==> src/rtl/uart_pkg.sv <==
// uart_pkg: state encodings and oversampling constants shared by the UART core.
package uart_pkg;
  localparam int OVERSAMPLE = 16;
  localparam int SAMPLE_PT  = 8;

  typedef enum logic [2:0] {
    TX_IDLE, TX_WAIT, TX_START, TX_DATA, TX_PARITY, TX_STOP
  } tx_state_t;

  typedef enum logic [2:0] {
    RX_IDLE, RX_START, RX_DATA, RX_PARITY, RX_STOP
  } rx_state_t;
endpackage

==> src/rtl/uart_baud_tick.sv <==
// uart_baud_tick: free-running divisor counter, one-clock tick every baud_div+1 clocks.
module uart_baud_tick #(
  parameter int DIV_WIDTH = 16
) (
  input  logic                 clk,
  input  logic                 rst,
  input  logic [DIV_WIDTH-1:0] i_div,
  output logic                 o_tick
);
  logic [DIV_WIDTH-1:0] r_cnt;

  // >= keeps the counter bounded if the divisor is lowered while it is running
  always_ff @(posedge clk or posedge rst) begin
    if (rst)                 r_cnt <= '0;
    else if (r_cnt >= i_div) r_cnt <= '0;
    else                     r_cnt <= r_cnt + DIV_WIDTH'(1);
  end

  assign o_tick = (r_cnt == i_div);
endmodule

==> src/rtl/uart_core_param.sv <==
// uart_core_param: full-duplex UART, TX FIFO + TX FSM, 16x-oversampled RX FSM, shared baud tick.
// Define UART_PARITY_EN to add a parity bit (polarity from parity_odd) to both directions.
module uart_core_param #(
  parameter int DATA_BITS  = 8,
  parameter int STOP_BITS  = 1,
  parameter int FIFO_DEPTH = 16,
  parameter int DIV_WIDTH  = 16
) (
  input  logic                 clk,
  input  logic                 rst,
  input  logic [DIV_WIDTH-1:0] baud_div,
`ifdef UART_PARITY_EN
  input  logic                 parity_odd,
`endif
  input  logic                 wr_en,
  input  logic [DATA_BITS-1:0] data_in,
  output logic                 full,
  output logic                 busy,
  output logic                 tx,
  input  logic                 rx,
  input  logic                 rdy_clr,
  output logic                 rdy,
  output logic [DATA_BITS-1:0] data_out,
  output logic                 frame_err,
  output logic                 parity_err,
  output logic                 overrun
);
  import uart_pkg::*;

  localparam int AW = $clog2(FIFO_DEPTH);
  localparam int BW = $clog2(DATA_BITS);
  localparam logic [AW:0]    PTR_ONE   = (AW+1)'(1);
  localparam logic [AW:0]    PTR_FULL  = (AW+1)'(FIFO_DEPTH);
  localparam logic [4:0]     BIT_LAST  = 5'(OVERSAMPLE - 1);
  localparam logic [4:0]     MID_LAST  = 5'(SAMPLE_PT - 1);
  localparam logic [4:0]     STOP_LAST = 5'(STOP_BITS * OVERSAMPLE - 1);
  localparam logic [BW-1:0]  IDX_LAST  = BW'(DATA_BITS - 1);

  logic w_tick;

  uart_baud_tick #(.DIV_WIDTH(DIV_WIDTH)) u_baud (
    .clk    (clk),
    .rst    (rst),
    .i_div  (baud_div),
    .o_tick (w_tick)
  );

  // ---------------- TX FIFO ----------------
  logic [DATA_BITS-1:0] r_mem [FIFO_DEPTH];
  logic [AW:0]          r_wr_ptr, r_rd_ptr;
  logic [AW:0]          w_count;
  logic                 w_full, w_empty, w_push, w_pop;
  logic [DATA_BITS-1:0] w_fifo_rd;

  tx_state_t            r_tx_state;
  logic [4:0]           r_tx_cnt;
  logic [BW-1:0]        r_tx_bit;
  logic [DATA_BITS-1:0] r_tx_sh;
  logic                 r_tx;

  assign w_count   = r_wr_ptr - r_rd_ptr;
  assign w_full    = (w_count == PTR_FULL);
  assign w_empty   = (r_wr_ptr == r_rd_ptr);
  assign w_fifo_rd = r_mem[r_rd_ptr[AW-1:0]];
  assign w_pop     = !w_empty &&
                     ((r_tx_state == TX_IDLE) ||
                      (r_tx_state == TX_STOP && w_tick && r_tx_cnt == STOP_LAST));
  // a pop in the same cycle frees the slot, so a push at full is still accepted
  assign w_push    = wr_en && (!w_full || w_pop);

  always_ff @(posedge clk) begin
    if (w_push) r_mem[r_wr_ptr[AW-1:0]] <= data_in;
  end

  always_ff @(posedge clk or posedge rst) begin
    if (rst) begin
      r_wr_ptr <= '0;
      r_rd_ptr <= '0;
    end else begin
      if (w_push) r_wr_ptr <= r_wr_ptr + PTR_ONE;
      if (w_pop)  r_rd_ptr <= r_rd_ptr + PTR_ONE;
    end
  end

  // ---------------- TX FSM ----------------
`ifdef UART_PARITY_EN
  logic r_tx_par;
  logic w_tx_par_nxt;
  assign w_tx_par_nxt = ^w_fifo_rd ^ parity_odd;
`endif

  always_ff @(posedge clk or posedge rst) begin
    if (rst) begin
      r_tx_state <= TX_IDLE;
      r_tx       <= 1'b1;
      r_tx_cnt   <= '0;
      r_tx_bit   <= '0;
      r_tx_sh    <= '0;
`ifdef UART_PARITY_EN
      r_tx_par   <= 1'b0;
`endif
    end else begin
      case (r_tx_state)
        TX_IDLE: begin
          if (w_pop) begin
            r_tx_sh    <= w_fifo_rd;
`ifdef UART_PARITY_EN
            r_tx_par   <= w_tx_par_nxt;
`endif
            r_tx_state <= TX_WAIT;
          end
        end
        TX_WAIT: begin
          if (w_tick) begin
            r_tx       <= 1'b0;
            r_tx_cnt   <= '0;
            r_tx_state <= TX_START;
          end
        end
        TX_START: begin
          if (w_tick) begin
            if (r_tx_cnt == BIT_LAST) begin
              r_tx_cnt   <= '0;
              r_tx_bit   <= '0;
              r_tx       <= r_tx_sh[0];
              r_tx_sh    <= r_tx_sh >> 1;
              r_tx_state <= TX_DATA;
            end else begin
              r_tx_cnt <= r_tx_cnt + 5'd1;
            end
          end
        end
        TX_DATA: begin
          if (w_tick) begin
            if (r_tx_cnt == BIT_LAST) begin
              r_tx_cnt <= '0;
              if (r_tx_bit == IDX_LAST) begin
`ifdef UART_PARITY_EN
                r_tx       <= r_tx_par;
                r_tx_state <= TX_PARITY;
`else
                r_tx       <= 1'b1;
                r_tx_state <= TX_STOP;
`endif
              end else begin
                r_tx_bit <= r_tx_bit + BW'(1);
                r_tx     <= r_tx_sh[0];
                r_tx_sh  <= r_tx_sh >> 1;
              end
            end else begin
              r_tx_cnt <= r_tx_cnt + 5'd1;
            end
          end
        end
        TX_PARITY: begin
          if (w_tick) begin
            if (r_tx_cnt == BIT_LAST) begin
              r_tx_cnt   <= '0;
              r_tx       <= 1'b1;
              r_tx_state <= TX_STOP;
            end else begin
              r_tx_cnt <= r_tx_cnt + 5'd1;
            end
          end
        end
        TX_STOP: begin
          if (w_tick) begin
            if (r_tx_cnt == STOP_LAST) begin
              r_tx_cnt <= '0;
              // next frame starts on this tick, so back-to-back frames have no idle gap
              if (w_pop) begin
                r_tx_sh    <= w_fifo_rd;
`ifdef UART_PARITY_EN
                r_tx_par   <= w_tx_par_nxt;
`endif
                r_tx       <= 1'b0;
                r_tx_state <= TX_START;
              end else begin
                r_tx_state <= TX_IDLE;
              end
            end else begin
              r_tx_cnt <= r_tx_cnt + 5'd1;
            end
          end
        end
        default: begin
          r_tx       <= 1'b1;
          r_tx_state <= TX_IDLE;
        end
      endcase
    end
  end

  assign tx   = r_tx;
  assign full = w_full;
  assign busy = !w_empty || (r_tx_state != TX_IDLE);

  // ---------------- RX ----------------
  logic                 r_rx_s1, r_rx_s2, r_rx_s3;
  rx_state_t            r_rx_state;
  logic [4:0]           r_rx_cnt;
  logic [BW-1:0]        r_rx_bit;
  logic [DATA_BITS-1:0] r_rx_sh;
  logic                 r_rdy, r_frame_err, r_overrun;
  logic [DATA_BITS-1:0] r_data_out;

`ifdef UART_PARITY_EN
  logic r_rx_par_bad, r_parity_err;
  logic w_rx_par_exp;
  assign w_rx_par_exp = ^r_rx_sh ^ parity_odd;
`endif

  // r_rx_s3 only feeds the falling-edge detect
  always_ff @(posedge clk or posedge rst) begin
    if (rst) begin
      r_rx_s1 <= 1'b1;
      r_rx_s2 <= 1'b1;
      r_rx_s3 <= 1'b1;
    end else begin
      r_rx_s1 <= rx;
      r_rx_s2 <= r_rx_s1;
      r_rx_s3 <= r_rx_s2;
    end
  end

  always_ff @(posedge clk or posedge rst) begin
    if (rst) begin
      r_rx_state  <= RX_IDLE;
      r_rx_cnt    <= '0;
      r_rx_bit    <= '0;
      r_rx_sh     <= '0;
      r_rdy       <= 1'b0;
      r_data_out  <= '0;
      r_frame_err <= 1'b0;
      r_overrun   <= 1'b0;
`ifdef UART_PARITY_EN
      r_rx_par_bad <= 1'b0;
      r_parity_err <= 1'b0;
`endif
    end else begin
      if (rdy_clr) begin
        r_rdy       <= 1'b0;
        r_frame_err <= 1'b0;
        r_overrun   <= 1'b0;
`ifdef UART_PARITY_EN
        r_parity_err <= 1'b0;
`endif
      end
      case (r_rx_state)
        RX_IDLE: begin
          if (r_rx_s3 && !r_rx_s2) begin
            r_rx_cnt   <= '0;
            r_rx_state <= RX_START;
          end
        end
        RX_START: begin
          if (w_tick) begin
            if (r_rx_cnt == MID_LAST) begin
              r_rx_cnt <= '0;
              r_rx_bit <= '0;
              r_rx_state <= r_rx_s2 ? RX_IDLE : RX_DATA;
            end else begin
              r_rx_cnt <= r_rx_cnt + 5'd1;
            end
          end
        end
        RX_DATA: begin
          if (w_tick) begin
            if (r_rx_cnt == BIT_LAST) begin
              r_rx_cnt <= '0;
              r_rx_sh  <= {r_rx_s2, r_rx_sh[DATA_BITS-1:1]};
              if (r_rx_bit == IDX_LAST) begin
`ifdef UART_PARITY_EN
                r_rx_state <= RX_PARITY;
`else
                r_rx_state <= RX_STOP;
`endif
              end else begin
                r_rx_bit <= r_rx_bit + BW'(1);
              end
            end else begin
              r_rx_cnt <= r_rx_cnt + 5'd1;
            end
          end
        end
        RX_PARITY: begin
          if (w_tick) begin
            if (r_rx_cnt == BIT_LAST) begin
              r_rx_cnt   <= '0;
`ifdef UART_PARITY_EN
              r_rx_par_bad <= (r_rx_s2 != w_rx_par_exp);
`endif
              r_rx_state <= RX_STOP;
            end else begin
              r_rx_cnt <= r_rx_cnt + 5'd1;
            end
          end
        end
        RX_STOP: begin
          if (w_tick) begin
            if (r_rx_cnt == BIT_LAST) begin
              r_rx_cnt   <= '0;
              r_rx_state <= RX_IDLE;
              // completion overrides a coincident rdy_clr
              if (!r_rdy || rdy_clr) begin
                r_data_out <= r_rx_sh;
                r_rdy      <= 1'b1;
              end else begin
                r_overrun  <= 1'b1;
              end
              if (!r_rx_s2) r_frame_err <= 1'b1;
`ifdef UART_PARITY_EN
              if (r_rx_par_bad) r_parity_err <= 1'b1;
`endif
            end else begin
              r_rx_cnt <= r_rx_cnt + 5'd1;
            end
          end
        end
        default: r_rx_state <= RX_IDLE;
      endcase
    end
  end

  assign rdy       = r_rdy;
  assign data_out  = r_data_out;
  assign frame_err = r_frame_err;
  assign overrun   = r_overrun;
`ifdef UART_PARITY_EN
  assign parity_err = r_parity_err;
`else
  assign parity_err = 1'b0;
`endif
endmodule

==> config.mk <==
export PLATFORM = asap7
export DESIGN_NAME = uart_core_param
export DESIGN_NICKNAME = d
export VERILOG_FILES = /design/src/rtl/uart_pkg.sv /design/src/rtl/uart_baud_tick.sv /design/src/rtl/uart_core_param.sv
export SDC_FILE = /design/constraint.sdc
export NUM_CORES = 1
export LEC_CHECK = 0
export ABC_AREA = 1
export BUFFER_PORTS_ARGS = -buffer_cell BUFx3_ASAP7_75t_R
export CAP_MARGIN = 20
export CORE_UTILIZATION = 55
export CORNER = TC
export DETAILED_ROUTE_END_ITERATION = 8
export GPL_TIMING_DRIVEN = 0
export PLACE_DENSITY = 0.83
export SLEW_MARGIN = 10
export SYNTH_ARGS = -nofsm -noshare
export SYNTH_HDL_FRONTEND = slang
export SYNTH_HIERARCHICAL = 1
export SYNTH_MINIMUM_KEEP_SIZE = 0
export SYNTH_SLANG_ARGS = --single-unit
==> constraint.sdc <==
# times in ps, capacitances in fF
create_clock -name clk -period 767 [get_ports clk]
set_clock_uncertainty 5 [all_clocks]
set_input_delay 38.35 -clock clk [delete_from_list [all_inputs] [get_ports clk]]
set_output_delay 38.35 -clock clk [all_outputs]
set_load 1 [all_outputs]
Yosys cells after proc, flatten, opt, wreduce, memory -nomap -nowiden
Memories as Yosys holds them, arrays and structs flattened.
Index checks and enable logic that the tools add are counted.
{"block": "word_totals", "register_bits": 79, "ram_bits": 128, "out_inout_bits": 15, "memories": 1}
{"name": "r_mem", "words": 16, "word_bits": 8, "rd": 1, "rd_ports_with_merged_regs": 0, "write_ports": 1, "line_no": "uart_core_param.sv:49", "source": "logic [DATA_BITS-1:0] r_mem [FIFO_DEPTH];"}
{"block": "classes", "addsub": 8, "order_cmp": 1, "eq_ne": 43, "mux": 86, "n_bitwise": 1, "reduce_logical": 33}
{"operator": "3-bit 2-to-1 mux", "n": 31}
{"operator": "8-bit 2-to-1 mux", "n": 8}
{"operator": "2-bit inequality test (second input constant)", "n": 23}
{"operator": "5-bit 2-to-1 mux", "n": 8}
{"operator": "8-bit one-hot mux with 4 select lines", "n": 1}
{"operator": "1-bit 2-to-1 mux", "n": 28}
{"operator": "11-bit AND reduction", "n": 2}
{"operator": "5-bit by 1-bit adder with 5-bit output (second input constant)", "n": 4}
{"operator": "3-bit one-hot mux with 6 select lines", "n": 1}
{"operator": "16-bit by 1-bit adder with 16-bit output (second input constant)", "n": 1}
{"operator": "16-bit equality test", "n": 1}
{"operator": "16-bit greater-or-equal comparator", "n": 1}
{"operator": "16-bit 2-to-1 mux", "n": 1}
{"operator": "3-bit equality test (second input constant)", "n": 5}
{"operator": "3-bit one-hot mux with 5 select lines", "n": 1}
{"operator": "5-bit one-hot mux with 3 select lines", "n": 1}
{"operator": "3-bit by 2-bit equality test with 1-bit output (second input constant)", "n": 4}
{"operator": "3-bit one-hot mux with 2 select lines", "n": 2}
{"operator": "6-bit AND reduction", "n": 2}
{"operator": "5-bit by 4-bit equality test with 1-bit output (second input constant)", "n": 2}
{"operator": "5-bit one-hot mux with 2 select lines", "n": 1}
{"operator": "10-bit AND reduction", "n": 1}
{"operator": "4-bit AND reduction", "n": 2}
{"operator": "8-bit AND reduction", "n": 1}
{"operator": "other kinds (20)", "n": 40}

Depth between registers and ports, before layout
{"block": "depth", "word_depth": 9, "ltp_mapped": 16, "ltp_nobuf": 14}

Modules after synthesis
The synthesis kept the hierarchy.
{"mod": "uart_core_param", "instances": 1, "cells_per_inst": 1251, "area_each_um2": 168.239, "seq_area_each_um2": 61.207}
{"mod": "uart_baud_tick", "instances": 1, "cells_per_inst": 158, "area_each_um2": 21.797, "seq_area_each_um2": 6.065}

Least setup slack after synthesis
No wires, ideal clock.
{"block": "synth_path", "path_kind": "register to register", "from": "reg u_baud.r_cnt[13]", "to": "mem r_mem[10][6]", "arrival_ps": 388.6, "required_time_ps": 741.3, "path_slack_ps": 352.7, "path_stages_with_launch": 15, "period_less_slack_ps": 414.3, "path_cell_list": "DFFASRHQNx1 > NOR2x2 > NOR2x1 > NAND2x1 > NOR2x1 > NAND2x1 > NOR2x1 > INVx1 > NOR2x1 > AOI21x1 > AOI21x1 > BUFx3 > BUFx2 > AO21x1 > NAND2x1"}
{"block": "synth_via", "elab_chain_len": 9}
{"element": "from (decl)", "line_no": "uart_baud_tick.sv:10", "source": "logic [DIV_WIDTH-1:0] r_cnt;"}
{"element": "from (signal assigned)", "line_no": "uart_baud_tick.sv:16", "source": "else r_cnt <= r_cnt + DIV_WIDTH'(1);"}
{"element": "16-bit equality test", "line_no": "uart_baud_tick.sv:19", "source": "assign o_tick = (r_cnt == i_div);"}
{"element": "named net w_tick", "line_no": "uart_core_param.sv:39", "source": "logic w_tick;"}
{"element": "1-bit logical AND (2 in series)", "line_no": "uart_core_param.sv:67", "source": "(r_tx_state == TX_STOP && w_tick && r_tx_cnt == STOP_LAST));"}
{"element": "1-bit logical OR", "line_no": "uart_core_param.sv:66", "source": "((r_tx_state == TX_IDLE) ||"}
{"element": "1-bit logical AND", "line_no": "uart_core_param.sv:65", "source": "assign w_pop = !w_empty &&"}
{"element": "1-bit logical OR", "line_no": "uart_core_param.sv:69", "source": "assign w_push = wr_en && (!w_full || w_pop);"}
{"element": "1-bit logical AND", "line_no": "uart_core_param.sv:69"}
{"element": "1-bit 2-to-1 mux", "line_no": "uart_core_param.sv:72", "source": "if (w_push) r_mem[r_wr_ptr[AW-1:0]] <= data_in;"}
{"element": "1-bit 2-to-1 mux (not written as such)", "line_no": "uart_core_param.sv:72"}
{"element": "to (decl)", "line_no": "uart_core_param.sv:49"}
The timed path passes the listed nets, and every way through them passes these cells.

Worst setup path in the final report
{"block": "layout_path", "from": "reg u_baud.r_cnt[13]", "to": "mem r_mem[5][5]"}
The elaborated chain is that of the path after synthesis.

==> flow_summary.toml <==
[outcome]
run_status = "complete, no violations"

[cts]
max_buffers_root_to_sink = 3
cts.htree.levels = 1
cts_tree = "done"
numClockSinks = 207
clk_transition_reported_paths_ps = 16
clock_latency_at_the_later_pin_of_the_worst_skew_pair_ps = 100
cts_inserted_buffers = 26
postCtsResizedCells = 0
clockRootBuffer = "BUFx4_ASAP7_75t_R"

[drt]
wl_m4_um = 473
initialDrtViolationCount = 218
drt_pass_1_iters = 3
m3WireLength_um = 1900
wirelength_m2_um = 1360
post-route-drc-count = 0
wl_per_cell_um = 2.20
viasPerCell = 7.35
postRouteWirelength_um = 3820
route.antenna.remaining_nets = 0
detailroute.via_count = 12800

[setup_path]
crit_cells = 15
crit_buf_inv = 4
timing_worst_setup_path_type = "reg -> reg"
worst-r2r-cell-count = 15
critPathMostFrequentCell = "NOR2x1_ASAP7_75t_R"
critPathArrivalTime_ps = 563
critPathSlowestCell = "DFFASRHQNx1_ASAP7_75t_R"
cp_max_fanout = 10
cp_top_family = "simple AND/OR/NAND/NOR gates"
cp_data_required_time_ps = 853
worst_path_largest_cell_delay_ps = 86
end_kind = "flip-flop"
critical_path.startpoint_type = "flip-flop"
cp_cell_sequence = "NOR2x2 > NOR2x1 > NAND2x1 > NOR2x1 > NAND2x1 > NOR2x1 > INVx1 > NOR2x1 > AOI21x1 > AOI21x1 > BUFx3 > BUFx12f > BUFx12f > NAND3x1 > NAND2x1"

[synth]
yosysTopAreaCell = "DFFHQNx1_ASAP7_75t_R"
syn_area_per_cell_um2 = 0.135
synth.yosys.warnings = 33
synthTopCellsByArea = "DFFHQNx1_ASAP7_75t_R 20%, DFFASRHQNx1_ASAP7_75t_R 16%, NAND3x1_ASAP7_75t_R 12%"
yosys_register_bits = 207
post-synth-top-area-fraction_pct = 19.6
post_synth_instance_area_um2 = 190
synthCells = 1409
synthDistinctLibCells = 36
seq_area_frac_synth_pct = 35.4

[floorplanning]
dieArea_um2 = 424
floorplan.rows = 68
floorplan.initialDensity_pct = 55.9
chipHeight_um = 20.6
top_level_ports = 44
core_area_um2 = 340
dieWidth_um = 20.6

[sta]
layout_min_cycle_time_ps = 478
slew-limit-headroom_pct = 56.7
finalSetupTns_ps = 0
drv_slew = 0
clock.fmax_mhz = 2090
hold_viol_final = 0
tightest_slew_ps = 139
setup_viol_count_final = 0
grt_setup_unrepaired = "no"
fin_crit_sh_pct = 62.3

[finish]
area_growth_pct = 10.2
finished_layout_cell_area_um2 = 209
layout_commonest_cell = "NAND2x1_ASAP7_75t_R"
fraction_of_final_layout_cells_with_drive_strength_greater_than_1_pct = 18.6
num-nets-final = 1608
most_frequent_cells_in_the_layout = "208 x NAND2x1_ASAP7_75t_R, 167 x AO21x1_ASAP7_75t_R, 147 x NOR2x1_ASAP7_75t_R"
antennaDiodeCount = 0

[grt]
grt_start_max_net_pins = 24
grt_pass1_vias = 11700
grt_overflow_total = 0
grt_use_total_pct = 10.9
grt_first_pass_wirelength_um = 6020

[power_and_ir_drop]
vdd.ir_drop.worst_mv = 3.14
leakage_nw = 154
pwr_density_cell_nw_per_um2 = 9030

[placement]
io_buffer_count = 34
placedInstanceArea_um2 = 201
place_hpwl_um = 2750
finalWeightedCongestion = 0.580

[run]
drv_cap = 0

[min_path]
holdPathStages = 4
hold_path_class = "in -> reg"
==> routing by layer <==
layer / part of all wire [%] / vias to the layer above / track usage (%)
M5: 2.0 / 0 / 1.67
M4: 12 / 70 / 2.58
M1: - / 4904 / -
M7: 0 / - / 0
M3: 50 / 774 / 22.3
M6: 0 / 0 / 0
M2: 36 / 7002 / 26.1
==> through the flow <==
stage | setup slack, ps | hold slack, ps | power (mW) | std cells | utilization (%)
after floorplan | 353 | 23.0 | 1.50 | 1486 | -
after global placement | 304 | 37.5 | 1.61 | 1656 | 58.9
after detailed placement | 295 | 37.9 | 1.63 | 1658 | 59.1
after CTS | 294 | 0.0353 | 1.89 | 1732 | 61.5
after global routing | 272 | 2.22 | 1.95 | 1734 | 61.6
final | 289 | 4.16 | 1.89 | 1734 | 61.6
==> path summary, 6_finish.rpt <==
path                                   from     endpoint  slack [ps]
min reg2reg                         r_rx_s1      r_rx_s2          41
max                        u_baud/r_cnt[13]  r_mem[5][5]         289
max reg2reg                u_baud/r_cnt[13]  r_mem[5][5]         289
max in group asynchronous               rst      r_rx_s3         679
min                                 rdy_clr      overrun           4
min in group asynchronous               rst  r_tx_cnt[1]           7
==> cell usage after synthesis (all sizes together) <==
master,count
AND2,19
AND3,30
AND5,1
AO21,167
AO22,3
AOI21,72
AOI211,5
AOI22,3
AOI221,1
BUF,100
DFFASRHQN,79
DFFHQN,128
INV,97
NAND2,213
NAND3,142
NOR2,158
NOR3,1
OA21,10
OA211,1
OAI21,117
OAI22,4
OR3,10
OR4,8
TIEHI,2
TIELO,1
XNOR2,8
XOR2,29
==> timing repair <==
action,CTS,global route
setup buffers,0,0
hold buffers,27,2
endpoints found under the hold margin,113,2
setup endpoints to repair,0,0
==> where the power goes <==
part	total [mW]	switching (mW)	internal (mW)
combinational	0.990	0.612	0.378
clock	0.262	0.115	0.147
sequential	0.640	0.101	0.538
total	1.89	0.828	1.06
==> sequential cells by signal (all words and copies together), names as in the netlist <==
register,count
r_tx_bit,3
r_rx_bit,3
r_rx_sh,8
r_tx_sh,8
data_out,8
r_rd_ptr,5
r_mem,128
rdy,1
r_rx_state,3
r_rx_s1,1
r_rx_s3,1
frame_err,1
tx,1
r_wr_ptr,5
r_tx_cnt,5
r_rx_s2,1
overrun,1
u_baud/r_cnt,16
r_tx_state,3
r_rx_cnt,5
==> final cells by class <==
| class | instances | area, µm² |
|---|---|---|
| fillers | 1652 | 131 |
| well taps | 136 | 3.97 |
| flip-flops and latches | 207 | 67.3 |
| inverters | 97 | 4.34 |
| repair buffers | 65 | 5.67 |
| tie cells | 80 | 3.50 |
| clock buffers | 47 | 6.27 |
| plain buffers | 100 | 9.55 |
| multi-input cells | 1002 | 109 |
==> cells by family after synthesis <==
family,synth area share (%)
and+or+nand+nor,32.9
AOI/OAI and AO/OA,21.2
DFF,35.4
buffers and inverters,7.30
xor gates and xnor gates,3.15
other,0.0691
==> tightest hold or removal path: cells and delay by family <==
kind	cells	cell delay, ps
and+or+nand+nor	1	23
AOI/OAI and AO/OA	1	29
buffers and inverters	2	29
Note: power is estimated with default switching activity, not from simulation.
